--- config.mk ---
export PLATFORM = asap7
export DESIGN_NAME = img_frame_arbiter
export DESIGN_NICKNAME = d
export VERILOG_FILES = /design/src/rtl/img_acc_pkg.sv /design/src/rtl/img_arb_out_reg.sv /design/src/rtl/img_frame_arbiter.sv
export SDC_FILE = /design/constraint.sdc
export NUM_CORES = 1
export LEC_CHECK = 0
export ABC_AREA = 1
export BUFFER_PORTS_ARGS = -buffer_cell BUFx4_ASAP7_75t_R
export CAP_MARGIN = 20
export CORE_MARGIN = 1
export CORE_UTILIZATION = 35
export CORNER = TC
export DETAILED_ROUTE_END_ITERATION = 6
export PLACE_DENSITY_LB_ADDON = 0.15
export SKIP_CTS_REPAIR_TIMING = 1
export SLEW_MARGIN = 10
export SYNTH_ARGS = -nofsm -noshare
export SYNTH_HDL_FRONTEND = slang
export SYNTH_SLANG_ARGS = --single-unit
--- constraint.sdc ---
# times in ps, capacitances in fF
create_clock -name clk -period 500 [get_ports clk]
set_input_delay 0 -clock clk [delete_from_list [all_inputs] [get_ports clk]]
set_output_delay 0 -clock clk [all_outputs]
set_load 5 [all_outputs]
--- src/rtl/img_acc_pkg.sv ---
// Shared types and BMP header constants for the image accelerator frame arbiter.
package img_acc_pkg;

   typedef enum logic [1:0] {
      ARB_IDLE  = 2'd0,
      ARB_XFER  = 2'd1,
      ARB_DRAIN = 2'd2,
      ARB_DONE  = 2'd3
   } arb_state_e;

   // Byte offsets inside the little-endian BMP file header.
   localparam int unsigned FSIZE_OFS     = 2;
   localparam int unsigned DSTART_OFS    = 10;
   localparam int unsigned MIN_HDR_BYTES = 16;

   localparam int COLOR_SIZE = 8;

endpackage

--- src/rtl/img_arb_out_reg.sv ---
// One-entry valid/ready output register carrying a frame word plus its header/last tags.
module img_arb_out_reg #(
   parameter int DATA_WIDTH = 32
) (
   input  logic                  clk,
   input  logic                  rst_n,
   input  logic                  push_i,
   input  logic [DATA_WIDTH-1:0] data_i,
   input  logic                  hdr_i,
   input  logic                  last_i,
   output logic                  ready_in_o,
   output logic                  valid_o,
   output logic [DATA_WIDTH-1:0] data_o,
   output logic                  hdr_o,
   output logic                  last_o,
   input  logic                  ready_i
);

   logic                  valid_q;
   logic [DATA_WIDTH-1:0] data_q;
   logic                  hdr_q;
   logic                  last_q;

   // Room exists when empty or when the held word leaves this cycle.
   assign ready_in_o = !valid_q || ready_i;

   always_ff @(posedge clk or negedge rst_n) begin
      if (!rst_n) begin
         valid_q <= 1'b0;
         data_q  <= '0;
         hdr_q   <= 1'b0;
         last_q  <= 1'b0;
      end else if (push_i) begin
         valid_q <= 1'b1;
         data_q  <= data_i;
         hdr_q   <= hdr_i;
         last_q  <= last_i;
      end else if (ready_i) begin
         valid_q <= 1'b0;
      end
   end

   assign valid_o = valid_q;
   assign data_o  = data_q;
   assign hdr_o   = hdr_q;
   assign last_o  = last_q;

endmodule

--- src/rtl/img_frame_arbiter.sv ---
// Frame-granular round-robin arbiter feeding BMP words from two slaves to one pixel core.
// Define IMG_ARB_TIMEOUT_EN to abort a frame after TIMEOUT_CYCLES idle cycles from the granted slave.
module img_frame_arbiter
   import img_acc_pkg::*;
#(
   parameter int DATA_WIDTH     = 32,
   parameter int COLOR_W        = COLOR_SIZE,
   parameter int TIMEOUT_CYCLES = 256
) (
   input  logic                  clk,
   input  logic                  rst_n,
   input  logic [1:0]            slv0_mode,
   input  logic                  slv0_data_valid,
   input  logic [COLOR_W-1:0]    slv0_proc_val,
   input  logic [DATA_WIDTH-1:0] slv0_data,
   output logic                  slv0_ready,
   input  logic [1:0]            slv1_mode,
   input  logic                  slv1_data_valid,
   input  logic [COLOR_W-1:0]    slv1_proc_val,
   input  logic [DATA_WIDTH-1:0] slv1_data,
   output logic                  slv1_ready,
   output logic                  core_valid,
   input  logic                  core_ready,
   output logic [DATA_WIDTH-1:0] core_data,
   output logic [1:0]            core_mode,
   output logic [COLOR_W-1:0]    core_proc_val,
   output logic                  core_hdr,
   output logic                  core_last,
   output logic [1:0]            grant,
   output logic                  frame_done,
   output logic                  frame_err
);

   localparam logic [31:0] FS_LO_IDX = 32'((FSIZE_OFS / 4) * 4);
   localparam logic [31:0] FS_HI_IDX = 32'(((FSIZE_OFS + 2) / 4) * 4);
   localparam logic [31:0] DS_LO_IDX = 32'((DSTART_OFS / 4) * 4);
   localparam logic [31:0] DS_HI_IDX = 32'(((DSTART_OFS + 2) / 4) * 4);
   localparam int FS_LO_BIT = (FSIZE_OFS % 4) * 8;
   localparam int FS_HI_BIT = ((FSIZE_OFS + 2) % 4) * 8;
   localparam int DS_LO_BIT = (DSTART_OFS % 4) * 8;
   localparam int DS_HI_BIT = ((DSTART_OFS + 2) % 4) * 8;

   arb_state_e           state_q, state_d;
   logic [1:0]           grant_q, grant_d;
   logic                 rr_last_q, rr_last_d;
   logic [1:0]           mode_q, mode_d;
   logic [COLOR_W-1:0]   pval_q, pval_d;
   logic [31:0]          byte_idx_q, byte_idx_d;
   logic [31:0]          fsize_q, fsize_d;
   logic [31:0]          dstart_q, dstart_d;
   logic                 err_q, err_d;

   logic                  sel_valid;
   logic [DATA_WIDTH-1:0] sel_data;
   logic                  out_rdy;
   logic                  in_xfer;
   logic                  accept;
   logic                  hdr_w;
   logic                  last_w;
   logic                  to_hit;

   assign sel_valid = grant_q[0] ? slv0_data_valid : (grant_q[1] ? slv1_data_valid : 1'b0);
   assign sel_data  = grant_q[0] ? slv0_data : slv1_data;
   assign in_xfer   = (state_q == ARB_XFER);
   assign accept    = in_xfer && sel_valid && out_rdy;

   assign slv0_ready = in_xfer && grant_q[0] && out_rdy;
   assign slv1_ready = in_xfer && grant_q[1] && out_rdy;

   // A word straddling data_start still counts as header; runt files end at byte 12.
   assign hdr_w  = (byte_idx_q < MIN_HDR_BYTES) || (byte_idx_q < dstart_q);
   assign last_w = (byte_idx_q >= 32'd12) &&
                   (({1'b0, byte_idx_q} + 33'd4 >= {1'b0, fsize_q}) ||
                    ((fsize_q < MIN_HDR_BYTES) && (byte_idx_q == 32'd12)));

   always_comb begin
      state_d    = state_q;
      grant_d    = grant_q;
      rr_last_d  = rr_last_q;
      mode_d     = mode_q;
      pval_d     = pval_q;
      byte_idx_d = byte_idx_q;
      fsize_d    = fsize_q;
      dstart_d   = dstart_q;
      err_d      = err_q;
      unique case (state_q)
         ARB_IDLE: begin
            if (slv0_data_valid || slv1_data_valid) begin
               grant_d    = (slv0_data_valid && (!slv1_data_valid || rr_last_q)) ? 2'b01 : 2'b10;
               mode_d     = grant_d[0] ? slv0_mode : slv1_mode;
               pval_d     = grant_d[0] ? slv0_proc_val : slv1_proc_val;
               byte_idx_d = '0;
               fsize_d    = '0;
               dstart_d   = '0;
               err_d      = 1'b0;
               state_d    = ARB_XFER;
            end
         end
         ARB_XFER: begin
            if (accept) begin
               byte_idx_d = byte_idx_q + 32'd4;
               case (byte_idx_q)
                  FS_LO_IDX: fsize_d[15:0]  = sel_data[FS_LO_BIT +: 16];
                  FS_HI_IDX: begin
                     fsize_d[31:16] = sel_data[FS_HI_BIT +: 16];
                     if ({sel_data[FS_HI_BIT +: 16], fsize_q[15:0]} < MIN_HDR_BYTES) err_d = 1'b1;
                  end
                  DS_LO_IDX: dstart_d[15:0]  = sel_data[DS_LO_BIT +: 16];
                  DS_HI_IDX: dstart_d[31:16] = sel_data[DS_HI_BIT +: 16];
                  default: ;
               endcase
               if (last_w) state_d = ARB_DRAIN;
            end else if (to_hit) begin
               err_d   = 1'b1;
               state_d = ARB_DRAIN;
            end
         end
         ARB_DRAIN: begin
            if (!core_valid) state_d = ARB_DONE;
         end
         ARB_DONE: begin
            rr_last_d = grant_q[1];
            grant_d   = 2'b00;
            state_d   = ARB_IDLE;
         end
      endcase
   end

`ifdef IMG_ARB_TIMEOUT_EN
   localparam int TO_W = $clog2(TIMEOUT_CYCLES + 1);
   localparam logic [TO_W-1:0] TO_LAST = TO_W'(TIMEOUT_CYCLES - 1);

   logic [TO_W-1:0] to_cnt_q, to_cnt_d;

   always_comb begin
      to_cnt_d = to_cnt_q;
      to_hit   = 1'b0;
      if (!in_xfer || accept) begin
         to_cnt_d = '0;
      end else if (!sel_valid) begin
         to_hit   = (to_cnt_q == TO_LAST);
         to_cnt_d = to_cnt_q + TO_W'(1);
      end
   end

   always_ff @(posedge clk or negedge rst_n) begin
      if (!rst_n) to_cnt_q <= '0;
      else        to_cnt_q <= to_cnt_d;
   end
`else
   logic unused_timeout;
   assign to_hit         = 1'b0;
   assign unused_timeout = (TIMEOUT_CYCLES == 0);
`endif

   always_ff @(posedge clk or negedge rst_n) begin
      if (!rst_n) begin
         state_q    <= ARB_IDLE;
         grant_q    <= '0;
         rr_last_q  <= 1'b1;
         mode_q     <= '0;
         pval_q     <= '0;
         byte_idx_q <= '0;
         fsize_q    <= '0;
         dstart_q   <= '0;
         err_q      <= 1'b0;
      end else begin
         state_q    <= state_d;
         grant_q    <= grant_d;
         rr_last_q  <= rr_last_d;
         mode_q     <= mode_d;
         pval_q     <= pval_d;
         byte_idx_q <= byte_idx_d;
         fsize_q    <= fsize_d;
         dstart_q   <= dstart_d;
         err_q      <= err_d;
      end
   end

   img_arb_out_reg #(.DATA_WIDTH(DATA_WIDTH)) u_out_reg (
      .clk        (clk),
      .rst_n      (rst_n),
      .push_i     (accept),
      .data_i     (sel_data),
      .hdr_i      (hdr_w),
      .last_i     (last_w),
      .ready_in_o (out_rdy),
      .valid_o    (core_valid),
      .data_o     (core_data),
      .hdr_o      (core_hdr),
      .last_o     (core_last),
      .ready_i    (core_ready)
   );

   assign core_mode     = mode_q;
   assign core_proc_val = pval_q;
   assign grant         = grant_q;
   assign frame_done    = (state_q == ARB_DONE);
   assign frame_err     = err_q;

endmodule

* Yosys cells after proc, flatten, opt, wreduce, memory -nomap -nowiden *
Index checks and enable logic that the tools add are counted.

storage, ports and cells
  register bits = 147
  input bits = 89
  output and inout port bits = 51

cells by class
  add/sub/neg operators = 2
  order comparisons = 6
  eq/ne operators = 15
  mux-type cells = 31
  reductions and logical operators = 30

operator list
  operator                                                                               number
  32-bit case mux with 2 select lines                                                    3
  32-bit 2-to-1 mux                                                                      5
  32-bit by 5-bit less-than comparator with 1-bit output (second input constant)         3
  32-bit by 4-bit == test with 1-bit output (second input constant)                      2
  16-bit 2-to-1 mux                                                                      4
  32-bit by 3-bit adder with 33-bit output (second input constant)                       1
  33-bit by 32-bit greater-or-equal comparator with 1-bit output                         1
  32-bit by 3-bit adder with 32-bit output (second input constant)                       1
  32-bit by 3-bit == test with 1-bit output (second input constant)                      1
  32-bit by 4-bit greater-or-equal comparator with 1-bit output (second input constant)  1
  32-bit logical NOT                                                                     1
  32-bit less-than comparator                                                            1
  4-bit AND reduction                                                                    5
  2-bit 2-to-1 mux                                                                       7
  2-bit by 1-bit != test with 1-bit output (second input constant)                       7
  1-bit logical AND                                                                      9
  1-bit 2-to-1 mux                                                                       8
  8-bit 2-to-1 mux                                                                       1
  2-bit case mux with 4 select lines                                                     1
  2-bit nonzero test                                                                     3
  1-bit logical OR                                                                       5
  5-bit AND reduction                                                                    1
  2-bit == test (second input constant)                                                  2
  2-bit != test (second input constant)                                                  2
  other kinds (7)                                                                        9

* Longest topological paths before layout *
Gate-level depths: netlist of the first run.

  depth in word-level cells = 7
  depth in mapped cells = 19
  mapped depth without buffers = 18

* Hierarchy *
Synthesis of the first run repeated with hierarchy kept, for this count alone.

unflattened totals
  cells, all modules = 1171
  area, all modules = 150.043 sq um

modules (own cells, without submodules)
  module             instances  cells each  area each (sq um)  seq. area each (sq um)
  img_frame_arbiter  1          1021        126.729            41.699
  img_arb_out_reg    1          150         23.313             13.268

* Worst setup path after synthesis of the first run *
No wires, ideal clock.

  kind = register to register
  from = register byte_idx_q[4]
  to = register state_q[1]
  setup time = 25.7 ps
  arrival = 393.7 ps
  required time = 474.3 ps
  slack = 80.6 ps
  stages on the path, launching flop included = 19
  path through = DFFASRHQNx1 > NOR2x1 > NAND2x2 > NOR2x2 > NAND2x2 > NOR2x2 > INVx2 > NAND2x1 > XOR2x2 > NAND2x2 > INVx2 > NAND2x1 > NOR2x1 > NAND2x1 > NOR2x1 > OAI21x1 > AOI21x1 > INVx1 > AOI21x1

on the way
  word-level cells in the longest chain between the ends = 6
  elaborated cells on any way between the ends = 9
  classes of those cells = 1 x add/sub; 2 x order compare; 2 x eq/ne; 4 x reduce/logical

ends and longest elaborated chain
  item                                                                                                          line                                              source
  start: declaration                                                                                            img_frame_arbiter.sv:48                           logic [31:0] byte_idx_q, byte_idx_d;
  start signal: assignment                                                                                      img_frame_arbiter.sv:173                          byte_idx_q <= byte_idx_d;
  32-bit by 3-bit adder with 33-bit output / 32-bit by 4-bit == test with 1-bit output (equally long branches)  img_frame_arbiter.sv:73, img_frame_arbiter.sv:74
  33-bit by 32-bit greater-or-equal comparator with 1-bit output / 1-bit logical AND (equally long branches)    img_frame_arbiter.sv:73, img_frame_arbiter.sv:74
  1-bit logical OR                                                                                              img_frame_arbiter.sv:73                           (({1'b0, byte_idx_q} + 33'd4 >= {1'b0, fsize_q}) ||
  1-bit logical AND (*)                                                                                         img_frame_arbiter.sv:72                           assign last_w = (byte_idx_q >= 32'd12) &&
  2-bit by 1-bit != test with 1-bit output (no line) (*)                                                        n/a
  4-bit AND reduction (no line) (*)                                                                             n/a
  end signal: assignment                                                                                        img_frame_arbiter.sv:168                          state_q <= state_d;
  end: declaration                                                                                              img_frame_arbiter.sv:43                           arb_state_e state_q, state_d;

Every way passes the cells marked *; elsewhere a longest branch is shown, timed or not.
A chain may end at the register's enable or synchronous reset.

* Final worst setup path of the first run *
  from = register byte_idx_q[3]
  to = register state_q[1]

The elaborated chain is that of the path after synthesis.

==> results of run 1 <==
## worst register-to-register path, stage by stage, from the launching register on
cell         delay [ps]
DFFASRHQNx1          79
NOR2x2               37
NAND2x2              40
NOR2x2               33
NAND2x2              37
OAI21x1              30
INVx1                19
OAI21x1              16
AOI22x1              21
NAND2x1              12
NOR2x1               20
INVx1                14
OAI21x1              15
OAI21x1              17
AOI21x1              23
INVx1                14
AOI21x1              12
## sequential cells by signal, indices dropped and copies added (netlist names), 2 cells and up
signal / count
core_proc_val: 8
fsize_q: 32
dstart_q: 32
byte_idx_q: 30
grant: 2
core_mode: 2
state_q: 2
u_out_reg.data_o: 32
## power by group
group          internal, µW  total (µW)  switching, µW
Sequential              457         579            123
Combinational           556        1240            680
Clock                   190         329            139
## worst max path at each step
| stage | from | end | slack, ps | cells past startpoint |
|---|---|---|---|---|
| finish | byte_idx_q[3] | state_q[1] | 37 | 16 |
| global route | byte_idx_q[3] | state_q[1] | 16 | 16 |
| CTS | byte_idx_q[9] | state_q[0] | 41 | 16 |
| detailed placement | byte_idx_q[9] | state_q[0] | 40 | 16 |
| global placement | byte_idx_q[9] | state_q[0] | 42 | 16 |
| floorplan | byte_idx_q[4] | state_q[1] | 81 | 18 |
## stage by stage
step / setup WS [ps] / instance area [µm²] / utilization (%)
after floorplan: 80.56 / 154.9 / -
after global placement: 41.98 / 171.8 / 40.69
after detailed placement: 39.52 / 171.8 / 40.69
after CTS: 40.80 / 176.9 / 41.90
after global routing: 15.84 / 192.7 / 45.64
final: 36.71 / 192.7 / 45.64
## cells in the final DEF (no fill, tap or decap), types with 3 or more instances in the layout
cell type    count
INVx2            5
AND2x2          65
BUFx4          140
BUFx8            3
AOI22x1          6
AND4x1          12
XNOR2x2          4
BUFx2          217
NAND3x1         15
NOR2x1         224
AO21x1         122
AO32x1          16
AOI211x1         4
AOI21x1         43
BUFx6f           3
AO221x1         12
OR2x2            3
BUFx10          19
DFFASRHQNx1    145
OAI22x1          4
XOR2x2          18
INVx1          162
OA21x2           8
TIEHIx1        145
OA211x2          8
OR3x1            5
OA22x2           3
NOR3x1           4
NAND2x1        120
BUFx3           28
AO22x1           7
NAND2x2          9
AND3x1          17
NOR2x2           5
AND5x1           9
OAI21x1         58
INVx3            5
MAJx2            5
## logic make-up (layout without fill, tap and decap cells)
family | after synthesis | in the layout | synth area share [%]
AOI/OAI and AO/OA | 292 | 292 | 21.22
xor gates and xnor gates | 24 | 24 | 2.610
adders and majority gates | 5 | 5 | 0.4415
buffers and inverters | 228 | 584 | 8.074
DFF | 145 | 145 | 36.99
other | 1 | 145 | 0.02943
and+or+nand+nor | 490 | 490 | 30.64
## metal layers
| layer | GRT usage (%) | wire, µm | vias up |
|---|---|---|---|
| M7 | 0 | 0 | - |
| M6 | 0 | 0 | 0 |
| M4 | 2.703 | 276 | 102 |
| M2 | 20.65 | 1522 | 6669 |
| M3 | 16.35 | 1830 | 500 |
| M1 | - | - | 4647 |
| M5 | 2.372 | 109 | 0 |
## cell usage after synthesis, drive strengths merged
cell	n	area (µm²)
OR3	5	0.4374
AND4	12	1.225
NOR3	4	0.6415
OA22	3	0.4374
NAND2	129	11.81
OA211	8	0.9331
AOI21	43	5.016
INV	167	7.377
OR4	2	0.2041
AND5	9	1.050
XOR2	19	3.062
OR2	3	0.2624
BUF	61	4.622
AO221	12	1.750
NOR2	229	20.32
AO22	7	0.9185
OAI21	58	6.765
OA21	8	0.8165
DFFASRHQN	145	54.97
AOI211	4	0.6998
AND2	65	5.686
AO32	16	1.866
MAJ	5	0.6561
XNOR2	5	0.8165
AOI221	1	0.2041
AO21	122	10.67
OAI22	4	0.5832
AOI22	6	0.8748
TIEHI	1	0.04374
NAND3	15	2.406
AND3	17	1.487
## final cells by class
| class | count | area, µm² | share of cell area, % |
|---|---|---|---|
| timing repair buffer | 385 | 32.85 | 17.05 |
| clock buffer | 25 | 4.549 | 2.361 |
| sequential | 145 | 54.97 | 28.53 |
| tap | 152 | 4.432 | 2.300 |
| clock inverter | 7 | 0.5540 | 0.2876 |
| multi-input combinational | 811 | 81.60 | 42.35 |
| tie | 145 | 6.342 | 3.292 |
| inverter | 167 | 7.377 | 3.829 |
==> metrics.md, run 1 <==
| Metric | Value |
|---|---|
| Outcome | finished clean |
| Clock transition at the registers of the reported paths | between 15 and 20 ps |
| Worst Path Arrival | 529 ps |
| Routed length per instance | 2.035 µm |
| CP most frequent cell | OAI21x1 |
| Highest-delay cell along the critical path | DFFASRHQNx1 |
| Largest fanout on the critical path | 6 |
| Core region area | 422.2 µm² |
| Layout Nets | 1,761 |
| Site Rows | 76 |
| Finished Layout Cells | about 1,800 |
| Worst path required time | approximately 570 ps |
| Worst setup SP type | flop |
| Ratio of cells with drive above 1 in the final layout | 32.64% |
| Actual slew at the worst max-slew pin | 184.3 ps |
| Worst Path Buf+Inv | 3 |
| Placed insts | between 1,500 and 2,000 |
| Routability cong. | 0.5725 |
| PwrDens | 11,130 nW/µm² |
| Final Power | 2144 µW |
| Worst Reg-to-Reg Cells | 16 |
| CTS Sinks | 145 |
| Synth Register Bits | 145 |
| Global-route wire length before repair | 5455 µm |
| Worst r2r dst | state_q[1] |
| Die area | 511.0 µm² |
| DRT iter0 DRCs | 212 |
| Deepest clock path buffer count | 2 |
| GR Util All Layers | 8.573% |
| Dpl hpwl | 2791 µm |
| Final ANT Viol Nets | 0 |
| Post-synthesis cell count | 1,185 |
| Top-Level Pins | 140 |
| Vias in the first global route | 9,996 |
| Sequential element share of the synthesized area | 36.99% |
| Worst Hold Endpoint | fsize_q[27] |
| Root Buffer Master | BUFx4 |
| Avg Inst Size Synth | between 0.1 and 0.15 µm² |
| Largest net degree at the start of global routing | 58 |
| Yosys warnings | 1 |
| Worst hold path class | in -> reg |
| Starting Density | 35.20% |
| Filler cell count | roughly 2,200 |
| Via count | 11,920 |
| Hold path startpoint | slv1_data[11] |
| Die H | 22.61 µm |
| Pins over their slew limit | 0 |
| CP Capture Type | flop |
| Synthesized area | 148.6 µm² |
| Hold Fails Final Rpt | 0 |
| Critical path's top delay family | simple AND/OR/NAND/NOR gates |
| IO buf count | 139 |
| DRC Markers | 0 |
| Die Span X | around 23 µm |
| Hold slack final | 5.279 ps |
| Finish-stage setup viols | 0 |
| Reg2Reg Launch Point | byte_idx_q[3] |
| CTS tree | built |
| Total wire length | 3738 µm |
| Crit path largest cell delay | 79 ps |
| Fin crit period | 463.3 ps |
| Setup TNS | 0 ps |
| Leakage | approximately 0.15 µW |
| GRT overflow | 0 |
| Worst-path cell chain | NOR2x2 > NAND2x2 > NOR2x2 > NAND2x2 > OAI21x1 > INVx1 > OAI21x1 > AOI22x1 > NAND2x1 > NOR2x1 > INVx1 > OAI21x1 > OAI21x1 > AOI21x1 > INVx1 > AOI21x1 |
| VDD IR max | 3071 µV |
| Worst hold path depth | 6 |
| Pre-antenna DRT Iters | 5 |
| R2r setup slk | ~37 ps |
| Max frequency | ~2200 MHz |
| Worst Skew | 8.064 ps |
| Synth-to-Final Area Change | 29.65% |
| Routed vias/inst | approximately 6.5 |
| Max-Cap Viols | 0 |
| Final period util | 92.66% |
| Num CTS Buffers | 17 |
| Worst-Skew Late Latency | 89 ps |
| Crit Path Category | reg -> reg |
| H-tree depth | 4 |
| Slew HR | between 40% and 50% |
| RSZ-0062 raised after global routing | false |
| # diodes | 0 |
| Synth unique cells | 38 |
(Power assumes the default switching activity.)
==> run 2, diff against run 1 <==
--- a/config.mk
+++ b/config.mk
@@ -5,7 +5,6 @@
 export SDC_FILE = /design/constraint.sdc
 export NUM_CORES = 1
 export LEC_CHECK = 0
-export ABC_AREA = 1
 export BUFFER_PORTS_ARGS = -buffer_cell BUFx4_ASAP7_75t_R
 export CAP_MARGIN = 20
 export CORE_MARGIN = 1
==> run 2 against run 1 <==
Against the previous run: clock power barely moved; wire length fell by 8.2%; register-to-register slack got worse by 13 ps; via count fell by 8.9%; power fell by 7.9%; first-iteration DRC count rose by 17%; final area fell by 8.1%; sequential cell count did not move; core utilization rose by 0.71 points; die area fell by 7.9%; non-clock buffer count fell by 39; critical path type unchanged; largest cell class unchanged; largest power group unchanged.
==> metrics.md, run 2 <==
| Metric | Value |
|---|---|
| Worst-Skew Late Latency | 86 ps (-3 ps) |
| Max frequency | 2100 MHz (-2.7%) |
| Sequential element share of the synthesized area | 40.49% (+3.5 points) |
| Max-Cap Viols | 0 (unchanged) |
| Routability cong. | 0.5825 (+1.7%) |
| FFs w/ async S/R, synth | 100.0% (unchanged) |
| CTS tree | built |
| Largest net degree at the start of global routing | 84 (+45%) |
| Clock transition at the registers of the reported paths | 16 ps (about the same) |
| Worst setup SP type | flop |
| Largest fanout on the critical path | 7 (+1) |
| CP most frequent cell | OA21x2 |
| Synth-to-Final Area Change | 30.44% |
| CTS Sinks | 145 (unchanged) |
| VDD IR max | 3222 µV (+4.9%) |
| Synth Flop Type | DFFASRHQNx1 |
| Via count | 10,860 (-8.9%) |
| Yosys warnings | 1 (unchanged) |
| Hold slack final | 5.864 ps (+0.5851 ps) |
| Total wire length | 3433 µm (-8.2%) |
| Worst hold path class | in -> reg |
| CP Capture Type | flop |
| Synthesized area | 135.8 µm² (-8.6%) |
| Wire length on M2 | 1471 µm (-3.4%) |
| Starting Density | 35.53% (+0.33 points) |
| Worst path required time | 566 ps (about the same) |
| Crit path largest cell delay | 69 ps (-10 ps) |
| Setup TNS | 0 ps (unchanged) |
| M3 wire length | 1606 µm (-12%) |
| Commonest cells after routing, fill and taps aside | BUFx2, DFFASRHQNx1, TIEHIx1, BUFx4, OA21x2 |
| H-tree depth | 4 (unchanged) |
| GRT overflow | 0 (unchanged) |
| Pins over their slew limit | 0 (unchanged) |
| RSZ-0062 raised after global routing | false |
| IO buf count | 139 (unchanged) |
| Die H | 21.70 µm (-4.0%) |
| M4 WL | 279 µm (+1.1%) |
| DRT iter0 DRCs | 248 (+17%) |
| Leakage | 0.1423 µW (-5.9%) |
| Routed length per instance | 2.163 µm (+6.3%) |
| Most common cell after layout, fill and taps aside | BUFx2 |
| # diodes | 0 (unchanged) |
| Crit Path Category | reg -> reg |
| Count leader, synth | DFFASRHQNx1 |
| Avg Inst Size Synth | 0.1373 µm² (+9.5%) |
| Global-route wire length before repair | 5126 µm (-6.0%) |
| DRC Markers | 0 (unchanged) |
| Actual slew at the worst max-slew pin | 157.8 ps (-26.51 ps) |
| Core region area | 382.1 µm² (-9.5%) |
| Final period util | 95.25% (+2.6 points) |
| Final design utilization | 46.35% (+0.71 points) |
| Hold Fails Final Rpt | 0 (unchanged) |
| Fin crit period | 476.2 ps (+12.96 ps) |
| Synth top area cells | DFFASRHQNx1, OA21x2, AND2x2 |
| Die area | 470.7 µm² (-7.9%) |
| Vias in the first global route | 9,246 (-7.5%) |
| Synth Register Bits | 145 (unchanged) |
| Die Span X | 21.70 µm (-4.0%) |
| Top-Level Pins | 140 (unchanged) |
| Site Rows | 72 (-5.3%) |
| Yosys top cell area share | 40.49% (+3.5 points) |
| Area leader, netlist | DFFASRHQNx1 |
| Dpl hpwl | 2492 µm (-11%) |
| Outcome | finished clean |
| Post-synthesis cell count | 989 (-17%) |
| Routed vias/inst | 6.842 (+5.5%) |
| Worst Path Arrival | 542 ps (+13 ps) |
| Num CTS Buffers | 17 (unchanged) |
| Root Buffer Master | BUFx4 |
| GR Util All Layers | 8.511% (-0.062 points) |
| Worst-path cell chain | OR5x1 > OR4x1 > BUFx3 > OA21x2 > OR2x2 > XNOR2x2 > NOR3x1 > OA211x2 > AO211x2 > AOI221x1 > OA21x2 |
| Deepest clock path buffer count | 2 (unchanged) |
| Finish-stage setup viols | 0 (unchanged) |
| Pre-antenna DRT Iters | 3 (-2) |
| R2r setup slk | 24 ps (-13 ps) |
| Layout Nets | 1,521 (-14%) |
| Synth unique cells | 40 (+5.3%) |
| Worst Skew | 5.254 ps (-2.811 ps) |
| Ratio of cells with drive above 1 in the final layout | 49.62% (+17 points) |
| Final ANT Viol Nets | 0 (unchanged) |
| Slew HR | 50.68% (+8.3 points) |
| Most frequent cells after synthesis | DFFASRHQNx1, OA21x2, INVx1 |
| PwrDens | 11,150 nW/µm² (+0.20%) |
| Highest-delay cell along the critical path | OR5x1 |
## run 2: metrics by stage
step	cell area (µm²)	total power (µW)	std cells	worst slack [ps]
floorplan	142.1	1383	1133	10.91
global placement	159.7	1599	1396	33.32
detailed placement	159.7	1599	1396	30.53
CTS	164.8	1931	1426	25.59
global route	177.1	2046	1587	11.90
finish	177.1	1974	1587	23.75
## run 2: final timing paths
path / endpoint / from / cells after the start
max: state_q[0] / byte_idx_q[6] / 11
min: dstart_q[24] / slv1_data[8] / 5
max reg2reg: state_q[0] / byte_idx_q[6] / 11
min reg2reg: rr_last_q / grant[1] / 1
max in group asynchronous: fsize_q[27] / rst_n / 9
min in group asynchronous: u_out_reg.data_o[23] / rst_n / 7
## run 2: worst max-delay path, delay by kind of cell, from the launching register on
family | cells | cell delay (ps)
flip-flops | 1 | 60
AO/OA/AOI/OAI | 5 | 155
buffers and inverters | 1 | 33
AND/OR/NAND/NOR | 4 | 174
XOR/XNOR | 1 | 32
## run 2: cells by family after synthesis
| kind of cell | Yosys count | synth area share (%) |
|---|---|---|
| simple gates | 319 | 21.59 |
| compound gates | 299 | 24.16 |
| buf+inv | 162 | 6.723 |
| flops | 145 | 40.49 |
| xor+xnor | 43 | 5.079 |
| fa+ha+maj | 20 | 1.933 |
| other cells | 1 | 0.03222 |
## run 2: power by group
part | internal [µW] | total (µW) | switching [µW] | leakage [µW]
clock | 199 | 329 | 130 | 0.00732
sequential | 524 | 648 | 124 | 0.0264
combinational | 535 | 997 | 462 | 0.109
## run 2: layout make-up
cell class              count  area (µm²)
fillers                  1909       205.0
tie cells                 145       6.342
multi-input cells         681       71.63
clock inverters             2      0.1604
flip-flops and latches    145       54.97
clock buffers              28       4.928
repair buffers            346       30.68
inverters                  96       4.199
well taps                 144       4.199
## run 2: routing by layer
layer  up-vias  global-route usage (%)  part of all wire, %
M6           0                       0                    0
M2        6140                   21.17                   43
M4          77                   3.137                  8.1
M1        4113                       -                    -
M5           2                   1.955                  2.2
M3         527                   15.62                   47
M7           -                       0                    0
